<file path="src/rtl/fetch_stage_pkg.sv">
// Shared definitions for the pipeline stages: reset fetch address,
// instruction width, fetch FSM encodings and an alignment helper.
package fetch_stage_pkg;

  localparam int unsigned INSTR_W = 32;
  localparam logic [31:0] RESET_PC_DEFAULT = 32'h0040_0000;

  typedef enum logic {
    ST_FETCH     = 1'b0,
    ST_WAIT_MISS = 1'b1
  } fetch_state_e;

  // Word-align an address by clearing the byte-offset bits.
  function automatic logic [31:0] align_word(input logic [31:0] addr);
    return {addr[31:2], 2'b00};
  endfunction

endpackage

</file>
<file path="src/rtl/fetch_stage_sat_counter.sv">
// 32-bit event counter that sticks at all-ones instead of wrapping.
module fetch_stage_sat_counter
  import fetch_stage_pkg::*;
(
  input  logic        clk,
  input  logic        reset,
  input  logic        inc,
  output logic [31:0] count
);

  logic [31:0] count_q;
  logic [31:0] count_d;

  // Next count: increment only while below the saturation value.
  always_comb begin
    count_d = count_q;
    if (inc && (count_q != 32'hFFFF_FFFF)) begin
      count_d = count_q + 32'd1;
    end
  end

  // Count register with synchronous clear.
  always_ff @(posedge clk) begin
    if (reset) count_q <= '0;
    else       count_q <= count_d;
  end

  assign count = count_q;

endmodule

</file>
<file path="src/rtl/fetch_stage.sv">
// Instruction fetch stage: presents pc to the icache, captures the word on a
// hit, waits on a miss, and follows redirects with word alignment.
//
// state        | meaning
// -------------+----------------------------------------------------------
// ST_FETCH     | pc presented to icache, a hit is expected
// ST_WAIT_MISS | pc presented again, the previous lookup missed
module fetch_stage
  import fetch_stage_pkg::*;
#(
  parameter logic [31:0] RESET_PC = RESET_PC_DEFAULT
) (
  input  logic               clk,
  input  logic               reset,
  output logic [31:0]        icache_addr,
  input  logic [INSTR_W-1:0] icache_data,
  input  logic               icache_hit,
  input  logic               stall,
  input  logic               redirect,
  input  logic [31:0]        redirect_pc,
  output logic [INSTR_W-1:0] instr,
  output logic [31:0]        pc_out,
  output logic [31:0]        npc_out,
  output logic               valid,
  output logic               fetch_err,
  output logic [31:0]        miss_cycles,
  output logic [31:0]        fetch_count
);

  fetch_state_e       state_q, state_d;
  logic [31:0]        pc_q, pc_d;
  logic [INSTR_W-1:0] instr_q, instr_d;
  logic [31:0]        pc_out_q, pc_out_d;
  logic [31:0]        npc_out_q, npc_out_d;
  logic               valid_q, valid_d;
  logic               fetch_err_q, fetch_err_d;
  logic               miss_inc;
  logic               fetch_inc;

  // Next-state: redirect beats stall, stall beats hit, hit beats miss.
  always_comb begin
    state_d     = state_q;
    pc_d        = pc_q;
    instr_d     = instr_q;
    pc_out_d    = pc_out_q;
    npc_out_d   = npc_out_q;
    valid_d     = valid_q;
    fetch_err_d = 1'b0;
    miss_inc    = 1'b0;
    fetch_inc   = 1'b0;
    if (redirect) begin
      pc_d        = align_word(redirect_pc);
      valid_d     = 1'b0;
      state_d     = ST_FETCH;
      fetch_err_d = |redirect_pc[1:0];
    end else if (stall) begin
      // everything holds, including the counters
    end else if (icache_hit) begin
      instr_d   = icache_data;
      pc_out_d  = pc_q;
      npc_out_d = pc_q + 32'd4;
      valid_d   = 1'b1;
      pc_d      = pc_q + 32'd4;
      state_d   = ST_FETCH;
      fetch_inc = 1'b1;
    end else begin
      valid_d  = 1'b0;
      state_d  = ST_WAIT_MISS;
      miss_inc = 1'b1;
    end
  end

  // State and output registers with synchronous reset.
  always_ff @(posedge clk) begin
    if (reset) begin
      state_q     <= ST_FETCH;
      pc_q        <= align_word(RESET_PC);
      instr_q     <= '0;
      pc_out_q    <= '0;
      npc_out_q   <= '0;
      valid_q     <= 1'b0;
      fetch_err_q <= 1'b0;
    end else begin
      state_q     <= state_d;
      pc_q        <= pc_d;
      instr_q     <= instr_d;
      pc_out_q    <= pc_out_d;
      npc_out_q   <= npc_out_d;
      valid_q     <= valid_d;
      fetch_err_q <= fetch_err_d;
    end
  end

  fetch_stage_sat_counter u_miss_cnt (
    .clk   (clk),
    .reset (reset),
    .inc   (miss_inc),
    .count (miss_cycles)
  );

  fetch_stage_sat_counter u_fetch_cnt (
    .clk   (clk),
    .reset (reset),
    .inc   (fetch_inc),
    .count (fetch_count)
  );

  // icache_addr comes straight from the pc register only.
  assign icache_addr = pc_q;
  assign instr       = instr_q;
  assign pc_out      = pc_out_q;
  assign npc_out     = npc_out_q;
  assign valid       = valid_q;
  assign fetch_err   = fetch_err_q;

endmodule

</file>
<file path="config.mk">
export PLATFORM = ihp-sg13g2
export DESIGN_NAME = fetch_stage
export DESIGN_NICKNAME = d
export VERILOG_FILES = /design/src/rtl/fetch_stage_pkg.sv /design/src/rtl/fetch_stage_sat_counter.sv /design/src/rtl/fetch_stage.sv
export SDC_FILE = /design/constraint.sdc
export NUM_CORES = 1
export LEC_CHECK = 0
export BUFFER_PORTS_ARGS = -buffer_cell sg13g2_buf_2
export CELL_PAD_IN_SITES_DETAIL_PLACEMENT = 1
export CELL_PAD_IN_SITES_GLOBAL_PLACEMENT = 1
export CORE_MARGIN = 20
export CORE_UTILIZATION = 40
export DETAILED_ROUTE_END_ITERATION = 10
export PLACE_DENSITY_LB_ADDON = 0.05
export SYNTH_ARGS = -nofsm -noshare
export SYNTH_HDL_FRONTEND = slang
export SYNTH_SLANG_ARGS = --single-unit
</file>
<file path="constraint.sdc">
create_clock -name clk -period 3.6 [get_ports clk]
set_input_delay 0.18 -clock clk [delete_from_list [all_inputs] [get_ports clk]]
set_output_delay 0.18 -clock clk [all_outputs]
set_load 0.1 [all_outputs]
</file>
==> run metrics, run 1 <==
Max Cap Viol 0; register area 9210 sq um; number of vias per cell 5.58; largest net degree at the start of global routing 17; synth cell count leaders dfrbpq_1, nand2_1, a21oi_1; VDD IR max 5120 uV; Ant. Diodes 0; 1st-iter DRT viols 403; tap cells 0; mapped cell area 18400 sq um; Slew Viols, Final 0; gpl congestion 0.547; Layout Utilization 0.535; share of post-route cells with drive strength above 1 0.191; CTS tree built; Final period util 0.553; failing checks fanout limit; Hold Path Class in -> reg; H-tree levels 5; total iterations of the first detailed-routing run 4; Post-Synthesis Cells 1159; Worst EP required 3840 ps; syn avg cell area 15.9 sq um; Pleak 1300 nW; global-route usage over all layers 0.0957; Final Skew 4.52 ps; largest cells by area after synthesis dfrbpq_1, nand2_1, a21oi_1; Routed wire per std cell 28.3 um; initial antenna violation count 0; setup TNS 0 ps; CTS Buffer Depth 3; DP HPWL 37.0 mm; share of the synthesized area in the top cell type 0.500; f_max 503 MHz; pwr dens 223 nW/um^2; most common cell in the synthesized netlist dfrbpq_1; CTS root buf buf_8; DR DRC count 0; Initial Util 0.407; worst-skew pair later-pin latency 370 ps; Port Buf Inserts 256; Post-synth top flop dfrbpq_1; Seq cells post-synth 188; register area share after synthesis 0.500; type of origin of the critical path register; final worst slack 1610 ps; worst endpoint data arrival time 2230 ps; Netlist cell types 36; final hold violations 0; Top Ports 263; CTS sink count 188; yosys warns 1; Metal4 Wirelength 806 um; post-layout min period 1990 ps; Core ar. 45300 sq um; placed cell count 1582; kind of critical path reg -> reg; worst r2r path cells 8; Final Net Count 1760; status complete, but fails checks; final setup fails 0; routed wire length 48.0 mm; unrepaired setup endpoints after global routing false; first-pass GRT wire length 72.5 mm; row count 56; Non-Filler Instances 1693; Multi-input gate area 7970 sq um; vias post-DR 9453; Area Growth Syn to Fin 31.6%; width of the die 255 um; Synth area leader dfrbpq_1; Place WS 1630 ps; Metal3 WL 20.3 mm; Hold WS 25.6 ps; vias in the first global route 10100; die area 64900 sq um; critical path endpoint category register; chip height 255 um; hold depth 3; Setup Fix Bufs, Post-CTS 0; Metal2 WL 26.9 mm; Num CTS Buffers 49; slew margin rel. 0.818; Least-Margin Pin Slew 457 ps; final-layout fill cell count 3084; Clock transition at path regs 30 ps; Worst Path Max Fanout 8; max-fanout violation count 1; Detail Route Antenna Nets 0; grt ovf 0
## state kept, by name, summed over array words and instances, names as in the netlist
register           cells
fetch_err              1
instr                 32
pc_out                30
icache_addr           30
valid                  1
npc_out               30
u_fetch_cnt.count     32
u_miss_cnt.count      32
## through the flow
step / instance area (sq um) / total power, mW
2_1_floorplan: 19800 / 3.28
3_3_place_gp: 21800 / 3.39
3_5_place_dp: 21800 / 3.40
4_1_cts: 24200 / 5.45
5_1_grt: 24300 / 5.57
6_report: 24300 / 5.41
## report_power, final
group	internal, mW	total (mW)	switching [mW]
registers	2.89	2.93	0.0354
clock network	1.32	2.00	0.675
logic	0.130	0.483	0.353
## critical path, cell delays in order, from the launching register on
cell,delay (ps)
dfrbpq_1,270
and4_1,230
nand3_1,300
buf_1,210
buf_1,150
buf_1,170
nor4_1,220
mux2_1,210
nor3_1,90
## layout by cell type (no fill, tap or decap), types with 10 or more instances in the layout
cell type,n
nor2b_1,20
nand2_1,183
and4_1,17
nand4_1,28
nor3_1,41
inv_1,31
and2_1,11
nand3_1,41
or3_1,25
xnor2_1,44
mux2_1,24
a21oi_1,136
buf_8,33
buf_1,100
dlygate4sd3_1,58
tiehi,188
dfrbpq_1,188
and3_1,12
nor2_1,76
buf_2,256
nor4_1,38
buf_16,16
o21ai_1,69
nand2b_1,10
## timing repair
action	CTS	global route
resized for setup	0	0
endpoints found under the hold margin	57	1
hold buffers	57	1
## worst paths after layout
path | to | from | slack (ps)
worst max-delay path | icache_addr[23] | icache_addr[9] | 1610
worst min register to register | instr[10] | instr[10] | 290
worst max register to register | icache_addr[23] | icache_addr[9] | 1610
worst min-delay path | icache_addr[25] | redirect_pc[25] | 30
## per-layer routing
metal   global-route usage  part of all wire  vias to the layer above
Metal4            0.000870             0.017                        0
Metal5                   0                 0                        -
Metal1                   -                 -                     4977
Metal3               0.146              0.42                      119
Metal2               0.247              0.56                     4357
## final cells by class
| type | instances | area share |
|---|---|---|
| Clock buffer | 49 | 0.0620 |
| Clock inverter | 4 | 0.000897 |
| Inverter | 28 | 0.00636 |
| Multi-Input combinational cell | 816 | 0.328 |
| Sequential cell | 188 | 0.380 |
| Tie cell | 194 | 0.0580 |
| Timing Repair Buffer | 414 | 0.165 |
## kinds of logic after synthesis
kind of cell	share of synthesized area
simple gates	0.259
compound gates	0.110
flops	0.500
buf+inv	0.0675
xor+xnor	0.0394
mux	0.0236
other cells	0.000787
Power figures use the tool's default switching activity.
==> run 2, diff against run 1 <==
--- a/config.mk
+++ b/config.mk
@@ -9,7 +9,7 @@
 export CELL_PAD_IN_SITES_DETAIL_PLACEMENT = 1
 export CELL_PAD_IN_SITES_GLOBAL_PLACEMENT = 1
 export CORE_MARGIN = 20
-export CORE_UTILIZATION = 40
+export CORE_UTILIZATION = 39
 export DETAILED_ROUTE_END_ITERATION = 10
 export PLACE_DENSITY_LB_ADDON = 0.05
 export SYNTH_ARGS = -nofsm -noshare
==> constraint.sdc (replaced) <==
create_clock -name clk -period 1.8 [get_ports clk]
set_input_delay 0.09 -clock clk [delete_from_list [all_inputs] [get_ports clk]]
set_output_delay 0.09 -clock clk [all_outputs]
set_load 0.1 [all_outputs]
==> run metrics, run 2 (synthesized netlist as in run 1, its figures left out) <==
status complete, but fails checks; failing checks fanout limit; Worst EP required 2030 ps; Final period util 0.899; Worst Path Max Fanout 8; initial antenna violation count 0; Routed wire per std cell 28.3 um; Net Switching 2.15 mW; combinational share of power 0.092; Final Net Count 1797; crit path max-delay cell type nand3_1; DR DRC count 0; 1st-iter DRT viols 344; sw frac 0.198; width of the die 257 um; post-CTS sizing 0; tap cells 0; total iterations of the first detailed-routing run 4; first-pass GRT wire length 73.3 mm; worst endpoint data arrival time 1850 ps; H-tree levels 5; Detail Route Antenna Nets 0; Crit path max-delay family simple AND/OR/NAND/NOR gates; max-fanout violation count 1; routed wire length 49.0 mm; critical path endpoint category register; placed cell count 1611; Ant. Diodes 0; cell-internal power 8.72 mW; Port Buf Inserts 256; Slew Viols, Final 0; chip height 257 um; post-layout min period 1620 ps; Crit path buffers/inverters 1; slowest stage delay, CP 290 ps; Num CTS Buffers 49; Pleak 1310 nW; Area Growth Syn to Fin 34.2%; Metal2 WL 26.7 mm; Core ar. 45900 sq um; CTS Buffer Depth 3; share of post-route cells with drive strength above 1 0.197; vias in the first global route 10200; final-layout fill cell count 3133; clock power share 0.369; register area 9210 sq um; kind of critical path reg -> reg; Least-Margin Pin Slew 416 ps; CTS root buf buf_8; Initial Util 0.401; Multi-input gate area 7970 sq um; largest net degree at the start of global routing 17; f_max 618 MHz; CTS sink count 188; CTS tree built; Final Skew 7.68 ps; most frequent cells in the layout buf_2, dfrbpq_1, tiehi; Top Ports 263; pwr dens 440 nW/um^2; Metal3 WL 21.6 mm; die area 66300 sq um; number of vias per cell 5.44; grt ovf 0; row count 56; DP HPWL 37.9 mm; Hold Path Class in -> reg; Layout Utilization 0.539; most common cell after layout, fill and taps aside buf_2; vias post-DR 9419; slew margin rel. 0.834; final setup fails 0; unrepaired setup endpoints after global routing false; type of origin of the critical path register; Max Cap Viol 0; Non-Filler Instances 1730; worst-skew pair later-pin latency 380 ps; setup TNS 0 ps; power share of the sequential group 0.538; global-route usage over all layers 0.0955; Clock transition at path regs 30 ps; Metal4 Wirelength 662 um; gpl congestion 0.573; final hold violations 0; crit-path cells and4_1, nand3_1, buf_2, nor4_1, mux2_1, nor3_1; VDD IR max 17300 uV
[run 2: cell types whose count changed in the layout (fill, tap and decap cells not counted), sizes merged]
cell         delta
buf            +29
dlygate4sd3     +8
[run 2: worst reg2reg max path, stage by stage, from the launching register on]
cell	delay, ps
dfrbpq_1	250
and4_1	230
nand3_1	290
buf_2	220
nor4_1	200
mux2_1	200
nor3_1	100
[run 2: cell type report]
cell class | count | area share
Sequential cell | 188 | 0.372
Inverter | 28 | 0.00623
Clock buffer | 49 | 0.0608
Tie cell | 194 | 0.0569
Clock inverter | 4 | 0.000880
Multi-Input combinational cell | 816 | 0.322
Timing Repair Buffer | 451 | 0.181
[run 2: per-stage QoR]
| stage | setup slack, ps | area, sq um | total power [mW] | hold slack [ps] |
|---|---|---|---|---|
| after detailed placement | 175 | 22100 | 6.81 | 266 |
| after global placement | 254 | 22100 | 6.80 | 260 |
| after CTS | 180 | 24700 | 10.9 | 93.5 |
| after global routing | 62.9 | 24700 | 11.2 | 99.5 |
| after floorplan | 57.0 | 19800 | 6.56 | 196 |
| final | 182 | 24700 | 10.9 | 109 |
[run 2: final timing paths]
kind | from | slack (ps) | end | cells after the start
hold / removal | redirect | 110 | icache_addr[27] | 3
setup reg to reg | icache_addr[12] | 180 | icache_addr[23] | 6
hold reg to reg | pc_out[22] | 300 | pc_out[22] | 2
setup / recovery | icache_addr[12] | 180 | icache_addr[23] | 6
[run 2: metal layers]
layer,track usage,vias up,part of all wire
Metal1,-,5055,-
Metal2,0.240,4285,0.55
Metal3,0.151,77,0.44
Metal4,0.000789,2,0.014
Metal5,0,-,0.000082
[run 2: what timing repair did]
| item | 4_1_cts | 5_1_grt |
|---|---|---|
| hold buffers | 66 | 0 |
| hold endpoints to repair | 65 | 0 |
| setup buffers | 0 | 0 |
[run 2: power by group through the flow]
stage	Sequential (mW)	Clock, mW	Combinational [mW]
global placement	5.90	0	0.904
global route	5.86	4.27	1.07
floorplan	6.25	0	0.308
CTS	5.85	4.09	1.00
finish	5.85	4.01	1.01
detailed placement	5.91	0	0.909
